`src/rtl/alu_seq_if.sv`:
```
// rtl/alu_seq_if.sv - start/done handshake, operand and result bundle for alu_seq
interface alu_seq_if #(
  parameter int N = 16
);
  logic         start;
  logic [N-1:0] ri;
  logic [N-1:0] rj;
  logic [2:0]   func;
  logic [N-1:0] out;
  logic         zero;
  logic         carry;
  logic         neg;
  logic         ovf;
  logic         busy;
  logic         done;

  modport master (
    output start, ri, rj, func,
    input  out, zero, carry, neg, ovf, busy, done
  );

  modport slave (
    input  start, ri, rj, func,
    output out, zero, carry, neg, ovf, busy, done
  );
endinterface

```
`src/rtl/alu_seq.sv`:
```
// rtl/alu_seq.sv - registered ALU with status flags and start/done handshake
// Optional iterative shift-add multiplier on func 111 when ALU_SEQ_MUL_EN is defined.
module alu_seq #(
  parameter int N = 16
) (
  input  logic     clk,
  input  logic     rst,
  alu_seq_if.slave bus
);

  logic [N-1:0] out_q, out_d;
  logic         zero_q, zero_d;
  logic         carry_q, carry_d;
  logic         neg_q, neg_d;
  logic         ovf_q, ovf_d;
  logic         done_q, done_d;

  logic [N:0]   sum;
  logic [N:0]   diff;
  logic [N-1:0] res;
  logic         res_carry;
  logic         res_ovf;
  logic         wr_single;

`ifdef ALU_SEQ_MUL_EN
  typedef enum logic {S_IDLE = 1'b0, S_MUL = 1'b1} state_t;
  localparam int CW = $clog2(N) + 1;

  state_t         state_q, state_d;
  logic [2*N-1:0] mcand_q, mcand_d;
  logic [N-1:0]   mplier_q, mplier_d;
  logic [2*N-1:0] acc_q, acc_d;
  logic [2*N-1:0] acc_next;
  logic [CW-1:0]  cnt_q, cnt_d;
`endif

  // Single-cycle result; diff[N] doubles as the borrow and the set-less-than bit.
  always_comb begin
    sum       = {1'b0, bus.ri} + {1'b0, bus.rj};
    diff      = {1'b0, bus.ri} - {1'b0, bus.rj};
    res       = '0;
    res_carry = 1'b0;
    res_ovf   = 1'b0;
    case (bus.func)
      3'b000: res = bus.ri;
      3'b001: begin
        res       = sum[N-1:0];
        res_carry = sum[N];
        res_ovf   = (bus.ri[N-1] == bus.rj[N-1]) && (sum[N-1] != bus.ri[N-1]);
      end
      3'b010: begin
        res       = diff[N-1:0];
        res_carry = diff[N];
        res_ovf   = (bus.ri[N-1] != bus.rj[N-1]) && (diff[N-1] != bus.ri[N-1]);
      end
      3'b011:  res = bus.ri & bus.rj;
      3'b100:  res = bus.ri | bus.rj;
      3'b101:  res = ~bus.rj;
      3'b110:  res = {{(N-1){1'b0}}, diff[N]};
      default: res = '0;
    endcase
  end

  always_comb begin
    out_d     = out_q;
    zero_d    = zero_q;
    carry_d   = carry_q;
    neg_d     = neg_q;
    ovf_d     = ovf_q;
    done_d    = 1'b0;
    wr_single = 1'b0;
`ifdef ALU_SEQ_MUL_EN
    state_d  = state_q;
    mcand_d  = mcand_q;
    mplier_d = mplier_q;
    acc_d    = acc_q;
    cnt_d    = cnt_q;
    acc_next = acc_q + (mplier_q[0] ? mcand_q : '0);
    case (state_q)
      S_IDLE: begin
        if (bus.start) begin
          if (bus.func == 3'b111) begin
            mcand_d  = {{N{1'b0}}, bus.ri};
            mplier_d = bus.rj;
            acc_d    = '0;
            cnt_d    = '0;
            state_d  = S_MUL;
          end else begin
            wr_single = 1'b1;
          end
        end
      end
      S_MUL: begin
        acc_d    = acc_next;
        mcand_d  = mcand_q << 1;
        mplier_d = mplier_q >> 1;
        cnt_d    = cnt_q + CW'(1);
        if (cnt_q == CW'(N - 1)) begin
          out_d   = acc_next[N-1:0];
          zero_d  = (acc_next[N-1:0] == '0);
          carry_d = |acc_next[2*N-1:N];
          neg_d   = acc_next[N-1];
          ovf_d   = 1'b0;
          done_d  = 1'b1;
          state_d = S_IDLE;
        end
      end
      default: state_d = S_IDLE;
    endcase
`else
    wr_single = bus.start;
`endif
    if (wr_single) begin
      out_d   = res;
      zero_d  = (res == '0);
      carry_d = res_carry;
      neg_d   = res[N-1];
      ovf_d   = res_ovf;
      done_d  = 1'b1;
    end
  end

  always_ff @(posedge clk or posedge rst) begin
    if (rst) begin
      out_q    <= '0;
      zero_q   <= 1'b0;
      carry_q  <= 1'b0;
      neg_q    <= 1'b0;
      ovf_q    <= 1'b0;
      done_q   <= 1'b0;
`ifdef ALU_SEQ_MUL_EN
      state_q  <= S_IDLE;
      mcand_q  <= '0;
      mplier_q <= '0;
      acc_q    <= '0;
      cnt_q    <= '0;
`endif
    end else begin
      out_q    <= out_d;
      zero_q   <= zero_d;
      carry_q  <= carry_d;
      neg_q    <= neg_d;
      ovf_q    <= ovf_d;
      done_q   <= done_d;
`ifdef ALU_SEQ_MUL_EN
      state_q  <= state_d;
      mcand_q  <= mcand_d;
      mplier_q <= mplier_d;
      acc_q    <= acc_d;
      cnt_q    <= cnt_d;
`endif
    end
  end

  assign bus.out   = out_q;
  assign bus.zero  = zero_q;
  assign bus.carry = carry_q;
  assign bus.neg   = neg_q;
  assign bus.ovf   = ovf_q;
  assign bus.done  = done_q;
`ifdef ALU_SEQ_MUL_EN
  assign bus.busy  = (state_q == S_MUL);
`else
  assign bus.busy  = 1'b0;
`endif

endmodule

```
`src/flat_wrapper.sv`:
```
// flat-port wrapper written by rule: the top's interface ports become plain ports
module alu_seq_flat 
#(
  parameter int N = 16
)
  (clk, rst, bus_start, bus_ri, bus_rj, bus_func, bus_out, bus_zero, bus_carry, bus_neg, bus_ovf, bus_busy, bus_done);
  alu_seq_if #(.N(N)) bus_i ();
  input  logic clk;
  input  logic rst;
  input wire logic [$bits(bus_i.start)-1:0] bus_start;
  input wire logic [$bits(bus_i.ri)-1:0] bus_ri;
  input wire logic [$bits(bus_i.rj)-1:0] bus_rj;
  input wire logic [$bits(bus_i.func)-1:0] bus_func;
  output wire logic [$bits(bus_i.out)-1:0] bus_out;
  output wire logic [$bits(bus_i.zero)-1:0] bus_zero;
  output wire logic [$bits(bus_i.carry)-1:0] bus_carry;
  output wire logic [$bits(bus_i.neg)-1:0] bus_neg;
  output wire logic [$bits(bus_i.ovf)-1:0] bus_ovf;
  output wire logic [$bits(bus_i.busy)-1:0] bus_busy;
  output wire logic [$bits(bus_i.done)-1:0] bus_done;
  assign bus_i.start = bus_start;
  assign bus_i.ri = bus_ri;
  assign bus_i.rj = bus_rj;
  assign bus_i.func = bus_func;
  assign bus_out = bus_i.out;
  assign bus_zero = bus_i.zero;
  assign bus_carry = bus_i.carry;
  assign bus_neg = bus_i.neg;
  assign bus_ovf = bus_i.ovf;
  assign bus_busy = bus_i.busy;
  assign bus_done = bus_i.done;
  alu_seq #(.N(N)) u_core (.clk(clk), .rst(rst), .bus(bus_i));
endmodule
```
`config.mk`:
```
export PLATFORM = ihp-sg13g2
export DESIGN_NAME = alu_seq_flat
export DESIGN_NICKNAME = d
export VERILOG_FILES = /design/src/rtl/alu_seq_if.sv /design/src/rtl/alu_seq.sv /design/src/flat_wrapper.sv
export SDC_FILE = /design/constraint.sdc
export NUM_CORES = 1
export LEC_CHECK = 0
export BUFFER_PORTS_ARGS = -buffer_cell sg13g2_buf_2
export CORE_UTILIZATION = 45
export DETAILED_ROUTE_END_ITERATION = 7
export GPL_ROUTABILITY_DRIVEN = 0
export MAX_ROUTING_LAYER = Metal4
export PLACE_DENSITY_LB_ADDON = 0.05
export SYNTH_ARGS = -nofsm -noshare
export SYNTH_HDL_FRONTEND = slang
export SYNTH_SLANG_ARGS = --single-unit
export TNS_END_PERCENT = 5
```
`constraint.sdc`:
```
create_clock -name clk -period 2.4 [get_ports clk]
set_input_delay 0.12 -clock clk [delete_from_list [all_inputs] [get_ports clk]]
set_output_delay 0.12 -clock clk [all_outputs]
set_load 0.05 [all_outputs]
```
==> results_dict.tcl, run 1 <==
set metrics [dict create \
    setup_slack_ps 206 \
    htreeDepth 2 \
    clkSinkCount 20 \
    syn_avg_cell_area_um2 11.0 \
    p_seq_share_pct 41.3 \
    final_hold_viol_count 0 \
    firstDrtPassIters 4 \
    cts_buffers 5 \
    netlist-cell-type-count 40 \
    avgViaCountPerCell 6.88 \
    clock_path_buffers 2 \
    clock_skew_ps 0 \
    synth_nets 662 \
    core_mm2 0.0149 \
    rows 32 \
    combPwrFrac_pct 47.4 \
    pre_cts_slack_ps 0.689 \
    yosys_register_bits 20 \
    arrival_ps 2260 \
    yosysSeqAreaShare_pct 14.3 \
    nFillCells 1010 \
    tightest_slew_ps 439 \
    drc_errors 0 \
    worstPathMaxFanout 8 \
    final_nets 732 \
    tapCellCount 0 \
    cp.required_ps 2470 \
    grt_usage_pct 13.5 \
    clkPwrFrac_pct 11.4 \
    dieHeight_um 158 \
    cts_hold_buffers 0 \
    ios 60 \
    tns_ps 0 \
    die_w_um 158 \
    syn_area_mm2 0.00686 \
    dpl_cell_area_mm2 0.00720 \
    min_period_ps 2190 \
    synth_top_area_share_pct 14.3 \
    end_kind "register" \
    hpwl_um 15300 \
    critPathKind "input port to register" \
    overflow 0 \
    cts_setup_buffers 0 \
    setup_viol 0 \
    grt_antenna_before_repair 0 \
    outcome "finished clean" \
    final_area_mm2 0.00729 \
    cts_tree "built" \
    p_int_mw 0.778 \
    grt_first_pass_wirelength_um 29300 \
    synthTopCellsByArea "dfrbpq_1 14%, o21ai_1 8.5%, a221oi_1 7.2%, a21oi_1 7.0%, nand2_1 6.8%" \
    register_area_um2 980 \
    p_leak_nw 484 \
    root_buffer "buf_4" \
    switching_share_pct 37.4 \
    cellPowerDensity_mw_per_mm2 171 \
    clk_pin_slew_ps 40 \
    netlist_instances 624 \
    fp.dieArea_mm2 0.0251 \
    cts_resized 0 \
    power.total_mw 1.24 \
    cap_violations 0 \
    slew_viol_final 0 \
    rsz0062_at_grt "no" \
    postRouteAntennaNets 0 \
    drv_fanout 0 \
    multi_input_area_mm2 0.00498 \
    slew-limit-headroom_pct 82.5 \
    p_switching_mw 0.464 \
    min_path_type "input port to register" \
    yosysTopAreaCell "dfrbpq_1" \
    critical_path.startpoint_type "input port" \
    post-route-util_pct 49.0 \
    layout-drive-gt1-share_pct 11.7 \
    grt_max_degree 9 \
    wl_um 18600 \
    syn_to_final_growth_pct 6.22 \
    wl_per_cell_um 26.9 \
    irDropWorstVdd_mv 3.63 \
    ys.flop_type "dfrbpq_1" \
    clock_latency_ps 180 \
    drt_iter0_drc 416 \
    portBuffers 58 \
    fmax_ghz 0.456 \
    timing.final.crit_share_pct 91.4 \
    synth_warnings 1 \
    via_count 4760 \
    antennaDiodeCount 0 \
    initial_core_util_pct 46.2 \
    grt_pass1_vias 4661 \
]
## per-layer routing
layer   up-vias  routed length (um)  GRT usage, %
Metal1     2383                   -             -
Metal2     2215                9010          23.5
Metal3      162                8920          16.1
Metal4        0                 707        0.0895
Metal5        -                   0             -
## logic make-up after synthesis
logic type | after synthesis | share of synthesized area [%]
buffers and inverters | 101 | 13.0
AOI/OAI and AO/OA | 180 | 27.7
other | 1 | 0.106
and+or+nand+nor | 295 | 38.6
xor gates and xnor gates | 17 | 3.60
muxes | 10 | 2.65
DFF | 20 | 14.3
## worst max-delay path: stages
cell	delay (ps)
buf_2	100
buf_1	120
a22oi_1	120
a21o_1	150
buf_1	90
a221oi_1	340
or4_1	180
and4_1	150
o21ai_1	120
nor3_1	200
nand4_1	160
nor4_1	150
and3_1	160
a21o_1	100
## state kept, by name (all words and copies together) (netlist names)
| register | cells |
|---|---|
| u_core.bus.out | 15 |
| u_core.bus.done | 1 |
| u_core.bus.zero | 1 |
| u_core.bus.neg | 1 |
| u_core.bus.ovf | 1 |
| u_core.bus.carry | 1 |
## per-stage QoR
| stage | hold WS, ps | cells |
|---|---|---|
| detailed placement | 281 | 685 |
| global placement | 281 | 685 |
| floorplan | 152 | 624 |
| global route | 91.5 | 692 |
| CTS | 99.5 | 690 |
| finish | 105 | 692 |
## Yosys cell counts (5+ instances only)
library cell,number
nor2_1,57
buf_4,9
nand3_1,36
o21ai_1,64
buf_2,20
mux2_1,10
or4_1,5
or2_1,5
nand2_1,64
buf_1,30
nor2b_1,11
nand4_1,14
a21o_1,13
or3_1,6
and2_1,14
dfrbpq_1,20
xnor2_1,13
nor4_1,13
a221oi_1,34
a21oi_1,53
a22oi_1,14
and3_1,6
nand2b_1,18
inv_1,36
nor3_1,31
## cell type report
class	instances	share of cell area [%]
timing repair buffer	127	14.3
tie	1	0.0996
sequential	20	13.4
clock buffer	5	0.996
inverter	37	2.79
multi-input combinational	502	68.3
## power by group through the flow
stage          clock network (mW)  logic [mW]  registers (mW)
4_1_cts                     0.145       0.580           0.514
5_1_grt                     0.159       0.641           0.518
6_report                    0.141       0.589           0.513
2_1_floorplan                   0       0.359           0.591
3_5_place_dp                    0       0.578           0.519
3_3_place_gp                    0       0.572           0.518
## cell usage in the layout (no fill, tap or decap), drive strengths merged
cell / n
o21ai: 64
nand2: 64
a21oi: 55
xor2: 4
nor2b: 12
and2: 15
nand2b: 19
inv: 37
and4: 3
a22oi: 14
nand4: 14
nor4: 14
nand3b: 4
and3: 6
a21o: 13
nand3: 36
or3: 6
nor3: 32
a221oi: 34
dfrbpq: 20
or2: 5
tielo: 1
mux2: 10
buf: 132
xnor2: 13
or4: 6
nor2: 59
## final timing paths
kind                       cells past startpoint          startpoint                 end  slack, ps
min reg2reg                                    2  u_core.bus.out[10]  u_core.bus.out[10]        290
max in group asynchronous                      4                 rst  u_core.bus.out[12]       1620
max reg2reg                                    2     u_core.bus.zero     u_core.bus.zero       1930
min                                            1           bus_start     u_core.bus.done        100
min in group asynchronous                      2                 rst   u_core.bus.out[5]        250
max                                           14           bus_ri[2]     u_core.bus.zero        210
Note: power is estimated with default switching activity, not from simulation.
==> inputs of run 2 (changes only) <==
- RECOVER_POWER: not set -> 25
==> run 2 against run 1 <==
Die area did not move. Setup slack got worse by 2.3 ps. Routed wire length barely moved. Register-to-register slack about the same. First-iteration DRC count down 1.4%. Largest power group unchanged.
==> results_dict.tcl, run 2 (same netlist as run 1, synthesis figures left out) <==
set metrics [dict create \
    root_buffer "buf_4" \
    grtUsagemetal4_pct 0.0895 \
    grt_use_metal3_pct 16.1 \
    largest_register_ffs 15 \
    combPwrFrac_pct 47.3 \
    ios 60 \
    layout-drive-gt1-share_pct 11.3 \
    rrSetupSlack_ps 1930 \
    worstPathMaxFanout 8 \
    clock_path_buffers 2 \
    p_seq_share_pct 41.3 \
    cts_tree "built" \
    timing.final.crit_share_pct 91.5 \
    slew_viol_final 0 \
    tns_ps 0 \
    grt_max_degree 9 \
    via_count 4758 \
    crit_chain "buf_2 > buf_1 > a22oi_1 > a21o_1 > buf_1 > a221oi_1 > or4_1 > and4_1 > o21ai_1 > nor3_1 > nand4_1 > nor4_1 > and3_1 > a21o_1" \
    min-delay-start "bus_start" \
    p_switching_mw 0.464 \
    grt_pass1_vias 4661 \
    portBuffers 58 \
    dr_wl_metal4_um 698 \
    htreeDepth 2 \
    dieHeight_um 158 \
    rows 32 \
    hold_end "u_core.bus.done" \
    fmax_ghz 0.455 \
    rr_startpoint "u_core.bus.zero" \
    cts_buffers 5 \
    wl_per_cell_um 27.0 \
    fp.dieArea_mm2 0.0251 \
    end_kind "register" \
    clk_pin_slew_ps 40 \
    nFillCells 1013 \
    worstHoldPathCells 1 \
    grt_first_pass_wirelength_um 29300 \
    hpwl_um 15300 \
    clock_latency_ps 180 \
    reg2reg_depth 2 \
    postRouteAntennaNets 0 \
    irDropWorstVdd_mv 3.63 \
    setup_viol 0 \
    p_leak_nw 484 \
    r2r-end "u_core.bus.zero" \
    min_path_type "input port to register" \
    clkSinkCount 20 \
    drc_errors 0 \
    drt_iter0_drc 410 \
    critPathKind "input port to register" \
    cp.required_ps 2470 \
    arrival_ps 2260 \
    final_nets 732 \
    drv_fanout 0 \
    firstDrtPassIters 5 \
    avgViaCountPerCell 6.88 \
    wl_um 18700 \
    rsz0062_at_grt "no" \
    syn_to_final_growth_pct 6.14 \
    globalRoutemetal2Util_pct 23.5 \
    clock_skew_ps 0 \
    cts_hold_buffers 0 \
    overflow 0 \
    grt_antenna_before_repair 0 \
    critical_path.startpoint_type "input port" \
    cellPowerDensity_mw_per_mm2 171 \
    critPathSlowestCell "a221oi_1" \
    final_hold_viol_count 0 \
    power.total_mw 1.24 \
    switching_share_pct 37.4 \
    cts_setup_buffers 0 \
    initial_core_util_pct 46.2 \
    clkPwrFrac_pct 11.4 \
    grt-busiest-layer "Metal2" \
    dr_wl_metal3_um 8930 \
    multi_input_area_mm2 0.00498 \
    final_common_cell "buf_1" \
    layout_common_cells "65 x buf_1, 64 x nand2_1, 64 x o21ai_1" \
    min_period_ps 2200 \
    antennaDiodeCount 0 \
    slew-limit-headroom_pct 82.5 \
    die_w_um 158 \
    outcome "finished clean" \
    cpPeakStageDelay_ps 340 \
    metal2_length_um 9030 \
    tapCellCount 0 \
    p_int_mw 0.777 \
    cts_resized 0 \
    register_area_um2 980 \
    cap_violations 0 \
    tightest_slew_ps 439 \
    core_mm2 0.0149 \
    grt_usage_pct 13.5 \
]
[run 2: worst max path at each step]
stage,to,slack [ps],startpoint
global route,u_core.bus.zero,40,bus_rj[0]
global placement,u_core.bus.zero,40,bus_rj[0]
detailed placement,u_core.bus.zero,0.7,bus_rj[0]
floorplan,u_core.bus.zero,410,bus_ri[0]
finish,u_core.bus.zero,200,bus_ri[2]
CTS,u_core.bus.zero,190,bus_rj[0]
[run 2: power by group through the flow]
stage | Combinational [mW] | Sequential (mW) | Clock (mW)
floorplan | 0.359 | 0.591 | 0
detailed placement | 0.578 | 0.519 | 0
CTS | 0.580 | 0.514 | 0.145
global route | 0.640 | 0.518 | 0.159
finish | 0.588 | 0.513 | 0.141
global placement | 0.572 | 0.518 | 0
[run 2: final cells by class]
cell class                 instances  share of cell area (%)
tie                                1                  0.0997
sequential                        20                    13.5
timing repair buffer             127                    14.3
clock buffer                       5                   0.997
multi-input combinational        502                    68.4
inverter                          37                    2.79
[run 2: through the flow]
stage               area, um2  util, %  hold WS [ps]  cells  worst slack [ps]
floorplan                6860        -           152    624               411
global placement         7200     48.4           281    685              42.0
detailed placement       7200     48.4           281    685             0.689
finish                   7280     49.0           166    692               204
global route             7280     49.0           165    692              35.9
CTS                      7270     48.9          99.5    690               192
[run 2: worst max-delay path: cells and delay by family]
family / cells / cell delay (ps)
buffers and inverters: 3 / 310
and+or+nand+nor: 6 / 1000
AOI/OAI and AO/OA: 5 / 830
[run 2: metal layers]
metal / up-vias / share of wire, %
Metal1: 2383 / -
Metal2: 2220 / 48
Metal3: 155 / 48
Metal4: 0 / 3.7
Metal5: - / 0
==> inputs of run 3 (changes only) <==
- ABC_AREA: not set -> 1
==> run 3 against run 2 <==
Hold slack better by 9.7 ps. Synthesized cell count down 32%. Routed wire length is 42% lower. Die area decreased by 28%. Via count is 41% lower. Setup slack better by 140 ps. Final cell count shrank 28%. Combinational power is 34% lower. Clock power increased by 6%. Clock skew unchanged. Total power decreased by 15%. Non-clock buffer count down 50. Critical endpoint unchanged. Largest power group is now registers.
==> results_dict.tcl, run 3 <==
set metrics [dict create \
    critical_path.startpoint_type "input port" \
    fmax_ghz 0.487 \
    slew-limit-headroom_pct 79.0 \
    synth_warnings 1 \
    min_path_type "input port to register" \
    grt_use_metal3_pct 12.3 \
    final_nets 536 \
    yosys_register_bits 20 \
    slew_viol_final 0 \
    cp_common_cell "nand2_2" \
    synth_top_area_share_pct 21.9 \
    grt-busiest-layer "Metal2" \
    cts_tree "built" \
    critPathSlowestCell "xnor2_1" \
    tns_ps 0 \
    pre_cts_slack_ps 144 \
    tapCellCount 0 \
    overflow 0 \
    root_buffer "buf_4" \
    yosysMostFrequentCell "inv_1" \
    grt_antenna_before_repair 0 \
    clk_pin_slew_ps 40 \
    via_count 2823 \
    drc_errors 0 \
    min_period_ps 2050 \
    layout-drive-gt1-share_pct 22.4 \
    setup_slack_ps 346 \
    portBuffers 58 \
    globalRoutemetal2Util_pct 22.4 \
    p_leak_nw 307 \
    cp.required_ps 2470 \
    yosysSeqAreaShare_pct 21.9 \
    synth_nets 464 \
    ys.flop_type "dfrbpq_1" \
    wl_um 10800 \
    timing.final.crit_share_pct 85.6 \
    netlist-cell-type-count 27 \
    clock_latency_ps 180 \
    cellPowerDensity_mw_per_mm2 205 \
    largest_register_ffs 15 \
    dpl_cell_area_mm2 0.00505 \
    synthTopCellsByArea "dfrbpq_1 22%, nand2_2 10%, nand2_1 9.9%, nor2_1 9.9%, nand3_1 9.1%" \
    end_kind "register" \
    synth_commonest_cells "68 x inv_1, 61 x nand2_1, 61 x nor2_1" \
    wl_per_cell_um 21.8 \
    cap_violations 0 \
    rsz0062_at_grt "no" \
    die_w_um 135 \
    final_hold_viol_count 0 \
    cts_resized 0 \
    cts_hold_buffers 0 \
    initial_core_util_pct 45.8 \
    arrival_ps 2120 \
    multi_input_area_mm2 0.00302 \
    clkSinkCount 20 \
    worstPathMaxFanout 5 \
    grt_pass1_vias 2826 \
    grtUsagemetal4_pct 0 \
    final_common_cell "inv_1" \
    grt_max_degree 9 \
    drt_iter0_drc 185 \
    tightest_slew_ps 526 \
    ios 60 \
    fp.dieArea_mm2 0.0181 \
    netlist_instances 426 \
    postRouteAntennaNets 0 \
    outcome "finished clean" \
    nFillCells 629 \
    htreeDepth 2 \
    rows 26 \
    critPathKind "input port to register" \
    avgViaCountPerCell 5.69 \
    dieHeight_um 135 \
    hpwl_um 9210 \
    antennaDiodeCount 0 \
    clock_path_buffers 2 \
    syn_avg_cell_area_um2 10.5 \
    cts_buffers 5 \
    final_area_mm2 0.00512 \
    firstDrtPassIters 4 \
    layout_common_cells "68 x inv_1, 61 x nor2_1, 61 x nand2_1" \
    register_area_um2 980 \
    setup_viol 0 \
    irDropWorstVdd_mv 2.00 \
    core_mm2 0.00977 \
    yosysTopAreaCell "dfrbpq_1" \
    syn_to_final_growth_pct 14.5 \
    clock_skew_ps 0 \
    cpPeakStageDelay_ps 170 \
    grt_usage_pct 11.6 \
    syn_area_mm2 0.00447 \
    grt_first_pass_wirelength_um 17300 \
    drv_fanout 0 \
    cts_setup_buffers 0 \
]
## run 3: changes by cell type in the layout (fill, tap and decap cells not counted), sizes merged, moves of 21 or more
cell	delta
nand2	+40
nor3	-27
a221oi	-24
a21oi	-21
o21ai	-49
inv	+31
buf	-50
## run 3: logic make-up after synthesis
| group | count (synthesis) | synth area share, % |
|---|---|---|
| AND/OR/NAND/NOR | 238 | 45.5 |
| buffers and inverters | 80 | 10.3 |
| AO/OA/AOI/OAI | 72 | 16.6 |
| flip-flops | 20 | 21.9 |
| multiplexers | 8 | 3.25 |
| XOR/XNOR | 7 | 2.27 |
| other | 1 | 0.162 |
## run 3: where the power goes
part / switching, mW / internal (mW)
logic: 0.258 / 0.132
registers: 0.0133 / 0.499
clock network: 0.0724 / 0.0766
total: 0.343 / 0.708
## run 3: path summary, 6_finish.rpt
path / start / to / slack, ps / depth (start not counted)
worst min-delay path: bus_start / u_core.bus.out[1] / 180 / 3
max in group asynchronous: rst / u_core.bus.out[8] / 1920 / 3
min in group asynchronous: rst / u_core.bus.out[2] / 250 / 2
worst max register to register: u_core.bus.out[12] / u_core.bus.out[12] / 1950 / 2
worst max-delay path: bus_ri[1] / u_core.bus.zero / 350 / 29
worst min register to register: u_core.bus.out[1] / u_core.bus.out[1] / 300 / 2
## run 3: routing by layer
layer / vias up / wire [um]
Metal2: 1236 / 5930
Metal4: 0 / 461
Metal5: - / 0
Metal3: 55 / 4440
Metal1: 1532 / -
## run 3: layout make-up
cell class / count / area share (%)
Inverter: 68 / 7.23
Tie cell: 1 / 0.142
Multi-Input combinational cell: 325 / 59.1
Clock buffer: 5 / 1.42
Sequential cell: 20 / 19.1
Timing Repair Buffer: 77 / 13.0
## run 3: through the flow
step	utilization (%)	instances	hold WS, ps	total power, mW
CTS	52.5	496	175	1.06
detailed placement	51.7	491	290	0.909
floorplan	-	426	152	0.787
finish	52.5	496	175	1.05
global placement	51.7	491	286	0.905
global route	52.5	496	184	1.12
## run 3: critical path: cells and delay by family
kind	cells	cell delay [ps]
XOR/XNOR	1	170
buffers and inverters	1	80
AND/OR/NAND/NOR	27	1740
